`config.mk`:
```
export PLATFORM = asap7
export DESIGN_NAME = nn_frame_adapter
export DESIGN_NICKNAME = d
export VERILOG_FILES = /design/src/rtl/nn_pkg.sv /design/src/rtl/nn_result_serializer.sv /design/src/rtl/nn_frame_adapter.sv
export SDC_FILE = /design/constraint.sdc
export NUM_CORES = 1
export LEC_CHECK = 0
export BUFFER_PORTS_ARGS = -buffer_cell BUFx2_ASAP7_75t_R
export CORE_MARGIN = 0.5
export CORE_UTILIZATION = 30
export CORNER = TC
export CTS_BUF_LIST = BUFx8_ASAP7_75t_R
export DETAILED_ROUTE_END_ITERATION = 7
export GPL_TIMING_DRIVEN = 0
export PLACE_DENSITY_LB_ADDON = 0.25
export SETUP_SLACK_MARGIN = 40.0
export SLEW_MARGIN = 20
export SYNTH_ARGS = -nofsm -noshare
export SYNTH_HDL_FRONTEND = slang
export SYNTH_HIERARCHICAL = 1
export SYNTH_MINIMUM_KEEP_SIZE = 0
export SYNTH_SLANG_ARGS = --single-unit
export TNS_END_PERCENT = 20
```
`constraint.sdc`:
```
# times in ps, capacitances in fF
create_clock -name clk -period 486 [get_ports clk]
set_clock_uncertainty 20 [all_clocks]
set_input_delay 72.9 -clock clk [delete_from_list [all_inputs] [get_ports clk]]
set_output_delay 72.9 -clock clk [all_outputs]
set_load 2 [all_outputs]
```
`src/rtl/nn_pkg.sv`:
```
// nn_pkg: shared definitions for the nn_frame_adapter slice.
//  - Default word width and frame sizes used by the adapter and its serializer.
//  - word_t: one signed fixed-point sample/result word at the default width.
//  - adapter_state_t: the adapter's frame-level state machine encoding.
//  - idx_width(): index width for a given element count, never less than 1 bit.
package nn_pkg;

    localparam int DEFAULT_WIDTH       = 32'sd16;
    localparam int DEFAULT_INPUT_SIZE  = 32'sd16;
    localparam int DEFAULT_OUTPUT_SIZE = 32'sd5;
    localparam int DEFAULT_TIMEOUT     = 32'sd4096;

    typedef logic signed [DEFAULT_WIDTH-1:0] word_t;

    typedef enum logic [1:0] {
        FILL  = 2'd0,
        FIRE  = 2'd1,
        WAIT  = 2'd2,
        DRAIN = 2'd3
    } adapter_state_t;

    // A single-element array or counter still needs one index bit.
    function automatic int idx_width(input int size);
        return (size > 32'sd1) ? $clog2(size) : 32'sd1;
    endfunction

endpackage

```
`src/rtl/nn_result_serializer.sv`:
```
// nn_result_serializer: holds one captured result frame and replays it as a
// valid/ready word stream.
//  clk, reset      clock and asynchronous active-low reset
//  capture         one-cycle strobe: load capture_data and start streaming
//  capture_data    OUTPUT_SIZE packed words, element 0 in the low bits
//  m_valid/m_ready output stream handshake
//  m_data, m_last  current word and end-of-frame marker (registered)
//  done            high in the cycle of the final word's handshake
module nn_result_serializer
    import nn_pkg::*;
#(
    parameter int WIDTH       = DEFAULT_WIDTH,
    parameter int OUTPUT_SIZE = DEFAULT_OUTPUT_SIZE
) (
    input  logic                         clk,
    input  logic                         reset,
    input  logic                         capture,
    input  logic [WIDTH*OUTPUT_SIZE-1:0] capture_data,
    output logic                         m_valid,
    input  logic                         m_ready,
    output logic [WIDTH-1:0]             m_data,
    output logic                         m_last,
    output logic                         done
);

    localparam int RW = idx_width(OUTPUT_SIZE);
    localparam logic [RW-1:0] LAST_IDX = RW'(OUTPUT_SIZE - 32'sd1);

    logic [WIDTH-1:0] result_q [OUTPUT_SIZE];
    logic [WIDTH-1:0] result_d [OUTPUT_SIZE];
    logic [RW-1:0]    rd_idx_q, rd_idx_d;
    logic             m_valid_q, m_valid_d;
    logic [WIDTH-1:0] m_data_q, m_data_d;
    logic             m_last_q, m_last_d;

    logic          hs_s;
    logic          last_hs_s;
    logic [RW-1:0] rd_next_s;

    // Handshake decode kept outside the update block so done has no path back
    // through the capture strobe.
    assign hs_s      = m_valid_q && m_ready;
    assign last_hs_s = hs_s && (rd_idx_q == LAST_IDX);
    assign rd_next_s = rd_idx_q + RW'(1'b1);

    // Next-state for result store, read index and the registered output word.
    always_comb begin
        result_d  = result_q;
        rd_idx_d  = rd_idx_q;
        m_valid_d = m_valid_q;
        m_data_d  = m_data_q;
        m_last_d  = m_last_q;
        if (capture) begin
            for (int i = 0; i < OUTPUT_SIZE; i++) begin
                result_d[i] = capture_data[i*WIDTH +: WIDTH];
            end
            rd_idx_d  = '0;
            m_valid_d = 1'b1;
            // Present word 0 straight from the bus; result_q is loaded at the same edge.
            m_data_d  = capture_data[WIDTH-1:0];
            m_last_d  = (LAST_IDX == {RW{1'b0}});
        end else if (last_hs_s) begin
            rd_idx_d  = '0;
            m_valid_d = 1'b0;
            m_data_d  = '0;
            m_last_d  = 1'b0;
        end else if (hs_s) begin
            // rd_next_s never exceeds LAST_IDX in this branch.
            rd_idx_d = rd_next_s;
            m_data_d = result_q[rd_next_s];
            m_last_d = (rd_next_s == LAST_IDX);
        end else begin
            m_valid_d = m_valid_q;
        end
    end

    // Result store and output registers.
    always_ff @(posedge clk or negedge reset) begin
        if (!reset) begin
            for (int i = 0; i < OUTPUT_SIZE; i++) begin
                result_q[i] <= '0;
            end
            rd_idx_q  <= '0;
            m_valid_q <= 1'b0;
            m_data_q  <= '0;
            m_last_q  <= 1'b0;
        end else begin
            result_q  <= result_d;
            rd_idx_q  <= rd_idx_d;
            m_valid_q <= m_valid_d;
            m_data_q  <= m_data_d;
            m_last_q  <= m_last_d;
        end
    end

    assign m_valid = m_valid_q;
    assign m_data  = m_data_q;
    assign m_last  = m_last_q;
    assign done    = last_hs_s;

endmodule

```
`src/rtl/nn_frame_adapter.sv`:
```
// nn_frame_adapter: stream-side front end for the inference core.
// Collects INPUT_SIZE words into a frame, pulses the core, waits for its
// result (with a timeout) and streams the OUTPUT_SIZE results back out.
//  clk, reset                     clock and asynchronous active-low reset
//  s_valid/s_ready/s_data         input word stream
//  core_input_ready               one-cycle launch pulse to the core
//  core_input_data                frame, element 0 (first word) in the low bits
//  core_output_ready/_data        core result strobe/level and result words
//  m_valid/m_ready/m_data/m_last  result word stream, m_last on the final word
//  err_timeout                    sticky flag: the core failed to answer in time
module nn_frame_adapter
    import nn_pkg::*;
#(
    parameter int WIDTH       = DEFAULT_WIDTH,
    parameter int INPUT_SIZE  = DEFAULT_INPUT_SIZE,
    parameter int OUTPUT_SIZE = DEFAULT_OUTPUT_SIZE,
    parameter int TIMEOUT     = DEFAULT_TIMEOUT
) (
    input  logic                         clk,
    input  logic                         reset,
    input  logic                         s_valid,
    output logic                         s_ready,
    input  logic [WIDTH-1:0]             s_data,
    output logic                         core_input_ready,
    output logic [WIDTH*INPUT_SIZE-1:0]  core_input_data,
    input  logic                         core_output_ready,
    input  logic [WIDTH*OUTPUT_SIZE-1:0] core_output_data,
    output logic                         m_valid,
    input  logic                         m_ready,
    output logic [WIDTH-1:0]             m_data,
    output logic                         m_last,
    output logic                         err_timeout
);

    localparam int WW = idx_width(INPUT_SIZE);
    localparam int CW = idx_width(TIMEOUT);
    localparam logic [WW-1:0] LAST_WR  = WW'(INPUT_SIZE - 32'sd1);
    localparam logic [CW-1:0] LAST_CNT = CW'(TIMEOUT - 32'sd1);

    adapter_state_t   state_q, state_d;
    logic [WIDTH-1:0] frame_q [INPUT_SIZE];
    logic [WIDTH-1:0] frame_d [INPUT_SIZE];
    logic [WW-1:0]    wr_idx_q, wr_idx_d;
    logic [CW-1:0]    wait_cnt_q, wait_cnt_d;
    logic             s_ready_q, s_ready_d;
    logic             core_input_ready_q, core_input_ready_d;
    logic             err_timeout_q, err_timeout_d;

    logic fill_hs_s;
    logic capture_s;
    logic drain_done_s;

    // s_ready_q is only ever high in FILL, so it alone qualifies an input beat.
    assign fill_hs_s = (state_q == FILL) && s_valid && s_ready_q;
    // Only WAIT may capture: a level left over from the previous frame is
    // still visible during FIRE and must not be taken as this frame's result.
    assign capture_s = (state_q == WAIT) && core_output_ready;

    // Frame-level FSM, frame store, write index and timeout counter.
    always_comb begin
        state_d       = state_q;
        frame_d       = frame_q;
        wr_idx_d      = wr_idx_q;
        wait_cnt_d    = wait_cnt_q;
        err_timeout_d = err_timeout_q;
        case (state_q)
            FILL: begin
                if (fill_hs_s) begin
                    frame_d[wr_idx_q] = s_data;
                    if (wr_idx_q == LAST_WR) begin
                        wr_idx_d = '0;
                        state_d  = FIRE;
                    end else begin
                        wr_idx_d = wr_idx_q + WW'(1'b1);
                    end
                end else begin
                    state_d = FILL;
                end
            end
            FIRE: begin
                wait_cnt_d = '0;
                state_d    = WAIT;
            end
            WAIT: begin
                if (capture_s) begin
                    state_d = DRAIN;
                end else if (wait_cnt_q == LAST_CNT) begin
                    err_timeout_d = 1'b1;
                    state_d       = FILL;
                end else begin
                    wait_cnt_d = wait_cnt_q + CW'(1'b1);
                end
            end
            DRAIN: begin
                if (drain_done_s) begin
                    state_d = FILL;
                end else begin
                    state_d = DRAIN;
                end
            end
            default: begin
                state_d = FILL;
            end
        endcase
        // Handshake outputs are registered copies of the next state.
        s_ready_d          = (state_d == FILL);
        core_input_ready_d = (state_d == FIRE);
    end

    // State, frame store and control registers.
    always_ff @(posedge clk or negedge reset) begin
        if (!reset) begin
            state_q <= FILL;
            for (int i = 0; i < INPUT_SIZE; i++) begin
                frame_q[i] <= '0;
            end
            wr_idx_q           <= '0;
            wait_cnt_q         <= '0;
            s_ready_q          <= 1'b0;
            core_input_ready_q <= 1'b0;
            err_timeout_q      <= 1'b0;
        end else begin
            state_q            <= state_d;
            frame_q            <= frame_d;
            wr_idx_q           <= wr_idx_d;
            wait_cnt_q         <= wait_cnt_d;
            s_ready_q          <= s_ready_d;
            core_input_ready_q <= core_input_ready_d;
            err_timeout_q      <= err_timeout_d;
        end
    end

    for (genvar g = 0; g < INPUT_SIZE; g++) begin : g_frame_out
        assign core_input_data[g*WIDTH +: WIDTH] = frame_q[g];
    end

    assign s_ready          = s_ready_q;
    assign core_input_ready = core_input_ready_q;
    assign err_timeout      = err_timeout_q;

    nn_result_serializer #(
        .WIDTH       (WIDTH),
        .OUTPUT_SIZE (OUTPUT_SIZE)
    ) u_serializer (
        .clk          (clk),
        .reset        (reset),
        .capture      (capture_s),
        .capture_data (core_output_data),
        .m_valid      (m_valid),
        .m_ready      (m_ready),
        .m_data       (m_data),
        .m_last       (m_last),
        .done         (drain_done_s)
    );

endmodule
```
# [Yosys cells after proc, flatten, opt, wreduce, memory -nomap -nowiden]
# Cells that the tools add are included.
[word_totals] mem_count=0 rom_bits=0 reg_bits=378 input_bits=101 latch_bits=0 ram_bits=0
[classes] n_reduce_logical=14 n_shift=0 div_mod_pow=0 eq_ne=10 n_mux=27 multipliers=0 n_lt_le_gt_ge=3 n_bitwise=3 addsub=3
[ops] operator="$bwmux 256" count=1
[ops] operator="$mux 16" count=6
[ops] operator="$demux 16 s4" count=1
[ops] operator="$bmux 16 s3" count=1
[ops] operator="$mux 12" count=2
[ops] operator="$pmux 12 s2" count=1
[ops] operator="$add 12x1->12 const B" count=1
[ops] operator="$eq 12x12->1 const B" count=1
[ops] operator="$mux 2" count=5
[ops] operator="$mux 3" count=3
[ops] operator="$pmux 2 s4" count=1
[ops] operator="$eq 3x3->1 const B" count=2
[ops] operator="$logic_and 1x1->1" count=6
[ops] operator="$reduce_and 3->1" count=2
[ops] operator="$ge 5x5->1 const B" count=1
[ops] operator="$lt 5x1->1 const B" count=1
[ops] operator="$mux 1" count=5
[ops] operator="$not 4->5" count=1
[ops] operator="$add 4x1->4 const B" count=1
[ops] operator="$eq 2x1->1 const B" count=2
[ops] operator="$eq 2x2->1 const B" count=2
[ops] operator="$eq 4x4->1 const B" count=1
[ops] operator="$ge 4x4->1 const B" count=1
[ops] operator="$logic_not 2->1" count=2
[ops] operator="other kinds (8)" count=10

# [Logic depth before layout (Yosys ltp)]
# Gate-level depths: netlist of the first run.
[logic_depth] word_depth=8 ltp_mapped=10 ltp_nobuf=7

# [Cells and area by module]
# Netlist of the first run, hierarchy kept.
[by_module_without_submodules] module="nn_frame_adapter" cells_each=1263 seq_area_each_um2=105.005 area_per_inst_um2=184.758 instances=1
[by_module_without_submodules] module="nn_result_serializer" cells_each=408 seq_area_each_um2=38.287 area_per_inst_um2=68.832 instances=1

# [Worst setup path after synthesis of the first run]
# OpenSTA, ideal clock, no wires.
[synth_path] path_type="register to register" startpoint="register state_q[0]" endpoint="register u_serializer.m_data_q[10], in the netlist u_serializer/m_data[10]" n_path_buf=3 setup_slack_ps=135.8 arrival_time_ps=306.0 path_stages_with_launch=11 synth_period_minus_slack_ps=350.2 setup_ps=24.2 cell_sequence="DFFASRHQNx1 > BUFx6f > INVx1 > OR3x1 > INVx1 > BUFx3 > INVx2 > AND3x1 > BUFx3 > OA222x2 > AOI21x1"
[synth_via] elab_chain_cells=3 word_cells_on_any_way=4 classes_between="1 x eq/ne; 1 x mux; 2 x reduce/logical"
[synth_lines] element="start: declaration" line_no="nn_frame_adapter.sv:40" source="adapter_state_t state_q, state_d;"
[synth_lines] element="start signal: assignment" line_no="nn_frame_adapter.sv:123" source="state_q <= state_d;"
[synth_lines] element="$eq 2x2->1 *" line_no="nn_frame_adapter.sv:57" source="assign capture_s = (state_q == WAIT) && core_output_ready;"
[synth_lines] element="$logic_and 1x1->1 *" line_no="nn_frame_adapter.sv:57"
[synth_lines] element="net capture_s" line_no="nn_frame_adapter.sv:50" source="logic capture_s;"
[synth_lines] element="$reduce_bool 3->1 (no source line) or $mux 16 (tied branches)"
[synth_lines] element="end signal: assignment" line_no="nn_result_serializer.sv:91" source="m_data_q <= m_data_d;"
[synth_lines] element="end: declaration" line_no="nn_result_serializer.sv:33" source="logic [WIDTH-1:0] m_data_q, m_data_d;"
# The timed path passes the listed nets; every way through them passes the cells marked *.
# A chain may end at the register's enable or synchronous reset.

# [Worst setup path in the final report of the first run]
# Same ends and word-level chain as after synthesis.

==> results of run 1 <==
==> per-stage QoR <==
stage	util	setup TNS (ps)
after floorplan	-	0
after global placement	0.364	-113930
after detailed placement	0.367	0
after CTS	0.395	0
after global routing	0.395	0
final	0.395	0
==> synthesized netlist by cell type, types with 31 or more instances <==
master	n
OA222x2	31
AO21x1	170
BUFx2	82
NAND2x1	52
INVx1	294
AO21x2	31
AOI21x1	32
DFFASRHQNx1	378
OA21x2	134
AND3x1	132
NOR2x1	92
OR3x1	105
==> worst max path at each step <==
stage	slack (ps)	depth (start not counted)	to	start
6_report	89	10	u_serializer/m_data[10]	state_q[0]
5_1_grt	76	10	u_serializer/m_data[8]	state_q[0]
4_1_cts	93	10	u_serializer/m_data[8]	state_q[0]
3_5_place_dp	68	10	u_serializer/m_data[11]	core_output_ready
3_3_place_gp	-349	1	u_serializer/result_q[11]	reset
2_1_floorplan	136	10	u_serializer/m_data[10]	state_q[0]
==> flip-flops by register name (all words and copies together) (netlist names) <==
register               count
core_input_data          256
wait_cnt_q                12
err_timeout                1
u_serializer/rd_idx_q      3
u_serializer/m_valid       1
wr_idx_q                   4
u_serializer/m_last        1
core_input_ready           1
u_serializer/result_q     80
s_ready                    1
state_q                    2
u_serializer/m_data       16
==> cell type report <==
class                   count  area (um2)  area share
clock inverters            21        1.15     0.00348
multi-input cells         868        85.9       0.259
tie cells                 378        16.5      0.0499
plain buffers             126        11.3      0.0341
flip-flops and latches    378         143       0.433
well taps                 268        7.81      0.0236
inverters                 297        13.0      0.0394
repair buffers            535        40.9       0.124
clock buffers              64        11.2      0.0338
==> repair_timing <==
action | in CTS | in global routing
resized for setup | 0 | 0
hold buffers | 153 | 0
endpoints found under the hold margin | 118 | 0
==> power groups by stage <==
| stage | Clock [mW] | Combinational, mW | Sequential [mW] |
|---|---|---|---|
| 6_report | 0.797 | 1.11 | 1.10 |
| 5_1_grt | 0.841 | 1.17 | 1.11 |
| 4_1_cts | 0.808 | 1.11 | 1.10 |
| 3_5_place_dp | 0 | 1.09 | 1.12 |
| 3_3_place_gp | 0 | 1.07 | 1.12 |
| 2_1_floorplan | 0 | 0.833 | 1.10 |
==> cell families (layout without fill, tap and decap cells) <==
family	Yosys count	in the layout	synth area share
other cells	2	378	0.000345
xor+xnor	6	6	0.00379
compound gates	433	433	0.180
flops	378	378	0.565
simple gates	429	429	0.154
buf+inv	423	1043	0.0959
==> metal layers <==
metal / global-route usage / routed length (um)
M2: 0.222 / 2750
M3: 0.196 / 3570
M4: 0.0281 / 723
M5: 0.0243 / 305
M6: 0 / 0
M7: 0 / 0
==> worst min-delay path: stages <==
cell and delay [ps]:
BUFx2 15, BUFx2 18, AO21x1 19
==> out/results.tsv, run 1 <==
stage	metric	value	unit
sta	worst_slew_pin_slew	196	ps
power	total_power	3.01	mW
power	pwr-share-clk	0.265	
logic_synthesis	syn-cell-area	254	um2
sta	min_period	397	ps
run	drv_cap	0	
hold_path	min_from	core_output_data[49]	
power	power_frac_comb	0.369	
global_route	grt_usage	0.0960	
floorplan	fp.dieH	30.1	um
cells_and_area	mostFrequentLayoutCell	BUFx2	
placement	dp_hpwl	5400	um
cells_and_area	fillCellCount	4246	
global_route	grt_pass1_wl	10700	um
setup_path	r2r_cells	10	
power	p_sw	1.09	mW
hold_path	hp-class	in -> reg	
setup_path	cp_max_fo	10	
detailed_routing	dr.first_iter.drc_count	421	
global_route	grt_overflow_total	0	
clock_network	htree_levels	2	
sta	setup-violations-final	0	
power	powerDensity	9090	nW/um2
cells_and_area	stdcell_area	331	um2
global_route	grt_max_degree	79	
cells_and_area	drive_above_1_share	0.367	
sta	worst_hold_slack	5.85	ps
setup_path	crit_family	buffers and inverters	
sta	hold_violations	0	
placement	gp_congestion	0.577	
detailed_routing	firstDrtPassIters	3	
detailed_routing	drc	0	
logic_synthesis	yosys_warnings	33	
setup_path	r2r-start	state_q[0]	
cells_and_area	antennaDiodeCount	0	
floorplan	die_width	30.1	um
cells_and_area	nets	2733	
detailed_routing	wl_per_cell	2.50	um
clock_network	clock-sinks	378	
placement	io_buffers	377	
logic_synthesis	synthArstFlopShare	1.00	
placement	dp.cells	2697	
setup_path	startpoint_type	flop	
sta	fmax	2520	MHz
sta	fin_ws	88.8	ps
setup_path	cp_data_required_time	534	ps
detailed_routing	drt_wl_total	7350	um
power	seqPwrFrac	0.366	
logic_synthesis	ys_ff_latch	378	
cells_and_area	layout_common_cells	611 x BUFx2, 378 x DFFASRHQNx1, 378 x TIEHIx1, 308 x INVx1, 170 x AO21x1	
clock_network	post-cts-setup-buffer-count	0	
clock_network	cts_tree	done	
hold_path	whs_path_depth	3	
setup_path	cp_slowest_cell	DFFASRHQNx1	
logic_synthesis	synth_cells	1671	
sta	rsz0062_at_grt	false	
logic_synthesis	yosys.cell_types.count	38	
setup_path	slowest_delay	58	ps
outcome	status	complete, no violations	
sta	timing.slew.headroom	0.388	
detailed_routing	final_antenna_net_count	0	
floorplan	dieArea	904	um2
floorplan	start_util	0.303	
setup_path	r2r-end	u_serializer/m_data[10]	
logic_synthesis	synthFlopType	DFFASRHQNx1	
setup_path	crit_type	reg -> reg	
setup_path	crit_path_cell_trace	BUFx6f -> INVx1 -> OR3x1 -> INVx1 -> BUFx3 -> INVx2 -> AND3x1 -> BUFx3 -> OA222x2 -> AOI21x1	
power	leakagePower	260	nW
sta	timing.final.max_slew_violations	0	
clock_network	clockBufferDepth	3	
clock_network	numCtsBuffers	48	
detailed_routing	viasPerCell	6.77	
clock_network	clockRootBuffer	BUFx8	
cells_and_area	area_growth	30.6	%
clock_network	clock_latency	89	ps
logic_synthesis	synth_top_cell_by_area	DFFASRHQNx1	
logic_synthesis	synth.area.top_cells	DFFASRHQNx1 57%, AO21x1 5.9%, OA21x2 5.4%	
floorplan	fp.coreArea	838	um2
power	peakVddDrop	2570	uV
logic_synthesis	avgSynthCellArea	0.152	um2
power	p_sw_frac	0.361	
setup_path	crit_arrival	446	ps
setup_path	end_kind	flop	
global_route	grt_pass1_vias	17900	
placement	dpl_cell_area	308	um2
clock_network	path_clk_slew	15	ps
logic_synthesis	synth_top_area_frac	0.565	
cells_and_area	final_cells	2935	
floorplan	ios	378	
setup_path	r2r_setup_slack	89	ps
setup_path	crit_buf_inv	6	
detailed_routing	via_count	19900	
placement	pre_cts_ws	67.6	ps
floorplan	num_rows	107	
sta	min_period_over_period	0.817	
logic_synthesis	ys_seq_area_frac	0.565	
power	p_int	1.92	mW
hold_path	min_to	u_serializer/result_q[17]	
Note: power is estimated with default switching activity, not from simulation.
==> run 2, diff against run 1 <==
clock period = 370 ps   (was 486 ps; I/O delays follow)
==> out/results.tsv, run 2 (synthesis gave the netlist of run 1 again) <==
stage	metric	value	unit
power	powerDensity	11700	nW/um2
detailed_routing	via_count	20300	
clock_network	cts_tree	done	
cells_and_area	final_cells	3039	
detailed_routing	firstDrtPassIters	4	
clock_network	clock-sinks	378	
cells_and_area	fillCellCount	4186	
run	drv_cap	0	
cells_and_area	nets	2839	
floorplan	fp.dieH	30.1	um
placement	dp_hpwl	5410	um
floorplan	ios	378	
setup_path	crit_type	reg -> reg	
cells_and_area	largest_register_ff_count	256	
clock_network	clockRootBuffer	BUFx8	
clock_network	htree_levels	2	
clock_network	path_clk_slew	14	ps
global_route	grt_pass1_vias	18500	
setup_path	startpoint_type	flop	
detailed_routing	drt_wl_total	7470	um
cells_and_area	antennaDiodeCount	0	
setup_path	crit_arrival	379	ps
placement	dpl_cell_area	308	um2
sta	timing.slew.headroom	0.460	
global_route	grt_max_degree	82	
sta	min_period	331	ps
cells_and_area	fin_util	0.404	
global_route	grt_overflow_total	0	
outcome	status	complete, no violations	
setup_path	cp_max_fo	10	
setup_path	cp_data_required_time	417	ps
global_route	grt_pass1_wl	10900	um
clock_network	clock_latency	89	ps
placement	io_buffers	377	
cells_and_area	layout_common_cells	711 x BUFx2, 378 x DFFASRHQNx1, 378 x TIEHIx1, 314 x INVx1, 170 x AO21x1	
power	leakagePower	267	nW
detailed_routing	drc	0	
sta	timing.final.max_slew_violations	0	
sta	hold_violations	0	
sta	setup-violations-final	0	
floorplan	dieArea	904	um2
setup_path	end_kind	flop	
detailed_routing	viasPerCell	6.68	
cells_and_area	drive_above_1_share	0.389	
sta	fmax	3020	MHz
floorplan	num_rows	107	
clock_network	numCtsBuffers	47	
detailed_routing	final_antenna_net_count	0	
floorplan	fp.coreArea	838	um2
sta	worst_hold_slack	7.43	ps
power	peakVddDrop	3340	uV
floorplan	die_width	30.1	um
detailed_routing	wl_per_cell	2.46	um
cells_and_area	area_growth	33.4	%
floorplan	start_util	0.303	
sta	worst_slew_pin_slew	173	ps
global_route	grt_usage	0.0977	
cells_and_area	stdcell_area	338	um2
clock_network	clockBufferDepth	3	
sta	rsz0062_at_grt	true	
cells_and_area	mostFrequentLayoutCell	BUFx2	
detailed_routing	dr.first_iter.drc_count	469	
placement	gp_congestion	0.599	
hold_path	hp-class	in -> reg	
placement	dp.cells	2697	
sta	min_period_over_period	0.896	
## run 2: worst paths after layout
check	startpoint	end	slack [ps]	depth (start not counted)
setup / recovery	state_q[0]	u_serializer/m_data[8]	39	9
hold / removal	core_output_data[17]	u_serializer/result_q[49]	7	4
setup reg to reg	state_q[0]	u_serializer/m_data[8]	39	9
hold reg to reg	u_serializer/result_q[67]	u_serializer/result_q[67]	37	1
max in group asynchronous	reset	u_serializer/result_q[14]	44	8
min in group asynchronous	reset	core_input_data[134]	14	5
## run 2: critical path, cell delays in order (launching register included)
cell and delay (ps):
DFFASRHQNx1 60, BUFx6f 23, INVx2 10, OR3x2 22, INVx1 12, BUFx6f 22
AO21x1 42, BUFx2 42, OA222x2 39, AOI21x1 13
## run 2: timing repair
item                                    CTS  global route
resized for setup                         8             0
hold buffers                            254             2
cloned                                    0             0
hold endpoints to repair                348            19
setup buffers                             5             0
pin swaps                                 1             0
endpoints found under the setup margin   84           169
## run 2: power by group
part / internal (mW) / switching, mW / leakage, nW
clock: 0.532 / 0.441 / 14.4
sequential: 1.27 / 0.177 / 59.5
combinational: 0.722 / 0.824 / 193
## run 2: cell type report
type                            count  area, um2  area share
Tie cell                          378       16.5      0.0489
Timing Repair Buffer              642       48.9       0.144
Buffer                            126       11.5      0.0339
Multi-Input combinational cell    868       86.0       0.254
Tap cell                          268       7.81      0.0231
Clock buffer                       57       9.97      0.0295
Inverter                          297       13.1      0.0387
Clock inverter                     25       1.20     0.00353
Sequential cell                   378        143       0.424
## run 2: per-layer routing
layer / share of wire / wire, um / global-route usage
M7: 0 / 0 / 0
M6: 0 / 0 / 0
M5: 0.044 / 332 / 0.0267
M4: 0.10 / 777 / 0.0293
M3: 0.49 / 3630 / 0.200
M2: 0.37 / 2730 / 0.223
## run 2: through the flow
step                total power [mW]  TNS (ps)  setup WS [ps]
finish                          3.97         0           38.6
global route                    4.11         0           30.5
CTS                             3.98         0           41.0
detailed placement              2.90     -5.64          -2.12
global placement                2.89   -148800           -451
floorplan                       2.54         0           39.7
==> run 3, diff against run 2 <==
BUFFER_PORTS_ARGS = -buffer_cell BUFx3_ASAP7_75t_R   (was -buffer_cell BUFx2_ASAP7_75t_R)
CTS_CLUSTER_DIAMETER = 25   (was default)
==> out/results.tsv, run 3 (synthesis gave the netlist of run 1 again) <==
stage	metric	value	unit
global_route	grt_max_degree	94	
setup_path	end_kind	flop	
detailed_routing	wl_m3	3660	um
cells_and_area	area_growth	36.3	%
sta	min_period	327	ps
detailed_routing	wl_per_cell	2.45	um
hold_path	min_to	u_serializer/result_q[34]	
detailed_routing	drt_wl_total	7490	um
detailed_routing	firstDrtPassIters	4	
detailed_routing	dr.first_iter.drc_count	444	
cells_and_area	final_cells	3056	
sta	setup-violations-final	0	
clock_network	path_clk_slew	15	ps
detailed_routing	drc	0	
global_route	grt_pass1_wl	10900	um
placement	dp_hpwl	5400	um
floorplan	num_rows	107	
cells_and_area	antennaDiodeCount	0	
global_route	grt_usage	0.0977	
floorplan	ios	378	
cells_and_area	layout.area.seq	143	um2
setup_path	cp_data_required_time	418	ps
setup_path	cp_max_fo	10	
setup_path	startpoint_type	flop	
placement	dp.cells	2696	
clock_network	numCtsBuffers	49	
setup_path	r2r-start	wr_idx_q[3]	
clock_network	htree_levels	2	
cells_and_area	mostFrequentLayoutCell	BUFx3	
sta	timing.slew.headroom	0.293	
setup_path	crit_arrival	375	ps
sta	fmax	3060	MHz
clock_network	clockRootBuffer	BUFx8	
hold_path	min_from	core_output_data[34]	
placement	gp_congestion	0.595	
clock_network	clockBufferDepth	3	
sta	setup_tns	0	ps
run	drv_cap	0	
power	leakagePower	291	nW
cells_and_area	multiInputGateArea	86.2	um2
floorplan	fp.dieH	30.1	um
clock_network	clock-sinks	378	
detailed_routing	final_antenna_net_count	0	
cells_and_area	nets	2854	
cells_and_area	layout_common_cells	414 x BUFx3, 378 x DFFASRHQNx1, 378 x TIEHIx1, 337 x BUFx2, 309 x INVx1	
detailed_routing	wl_m2	2680	um
clock_network	cts_tree	done	
setup_path	crit_type	reg -> reg	
cells_and_area	fillCellCount	4088	
detailed_routing	maxUsedRoutingLayer	M5	
floorplan	dieArea	904	um2
global_route	grt_pass1_vias	18300	
sta	rsz0062_at_grt	true	
sta	hold_violations	0	
floorplan	fp.coreArea	838	um2
sta	timing.final.max_slew_violations	0	
power	powerDensity	11800	nW/um2
hold_path	whs_path_depth	4	
placement	io_buffers	377	
cells_and_area	largest_register_ff_count	256	
setup_path	r2r_cells	6	
clock_network	clock_latency	87	ps
setup_path	r2r_setup_slack	43	ps
global_route	grt_overflow_total	0	
floorplan	die_width	30.1	um
sta	fin_ws	43.2	ps
floorplan	start_util	0.303	
hold_path	hp-class	in -> reg	
sta	worst_slew_pin_slew	226	ps
detailed_routing	viasPerCell	6.71	
cells_and_area	drive_above_1_share	0.396	
detailed_routing	dr_wl_m4	850	um
outcome	status	complete, no violations	
setup_path	r2r-end	core_input_data[108]	
power	peakVddDrop	3780	uV
placement	pre_cts_ws	0.0737	ps
sta	min_period_over_period	0.883	
detailed_routing	via_count	20500	
run 3: changes by cell type in the layout (fill, tap and decap cells not counted), sizes merged:
cell  change
BUF      +17
run 3: worst max path at each step:
stage                 from  slack (ps)                         to  depth (start not counted)
2_1_floorplan   state_q[0]          40  u_serializer/result_q[70]                          9
3_3_place_gp         reset        -228   u_serializer/result_q[9]                          1
3_5_place_dp    state_q[0]        0.07  u_serializer/result_q[74]                          9
4_1_cts         state_q[0]          42       core_input_data[135]                          8
5_1_grt        wr_idx_q[3]          34        core_input_data[89]                          6
6_report       wr_idx_q[3]          43       core_input_data[108]                          6
run 3: where the power goes:
group          internal (mW)  total (mW)  switching (mW)
logic                  0.778        1.61           0.831
registers               1.27        1.45           0.180
clock network          0.572        1.03           0.455
total                   2.62        4.08            1.47
run 3: routing by layer:
| metal | GRT usage | up-vias |
|---|---|---|
| M3 | 0.199 | 1399 |
| M7 | 0 | - |
| M2 | 0.223 | 11500 |
| M4 | 0.0331 | 293 |
| M1 | - | 7263 |
| M6 | 0 | 0 |
| M5 | 0.0243 | 0 |
run 3: stage by stage:
stage | instance area [um2] | total power, mW | hold WS [ps] | util
3_3_place_gp | 311 | 2.93 | 37.4 | 0.371
2_1_floorplan | 270 | 2.54 | 14.3 | -
3_5_place_dp | 313 | 2.95 | 37.9 | 0.373
4_1_cts | 345 | 4.09 | 0.0889 | 0.412
6_report | 346 | 4.08 | 5.46 | 0.413
5_1_grt | 346 | 4.23 | 0.212 | 0.413
run 3: timing repair:
item,in CTS,in global routing
hold buffers,261,0
resized for setup,7,11
setup endpoints to repair,79,155
pin swaps,1,2
cloned,0,2
setup buffers,7,4
hold endpoints to repair,334,0
run 3: worst max-delay path, stage by stage (launching register included):
cell	delay, ps
DFFASRHQNx1	65
BUFx4f	32
NAND2x1	17
OR4x1	65
NOR2x1	41
BUFx3	38
OA21x2	26
run 3: cell type report:
cell class                      count  area share
Buffer                            126      0.0334
Inverter                          297      0.0380
Clock inverter                     25     0.00401
Tie cell                          378      0.0478
Multi-Input combinational cell    868       0.249
Timing Repair Buffer              655       0.160
Clock buffer                       61      0.0309
Sequential cell                   378       0.414
Tap cell                          268      0.0226
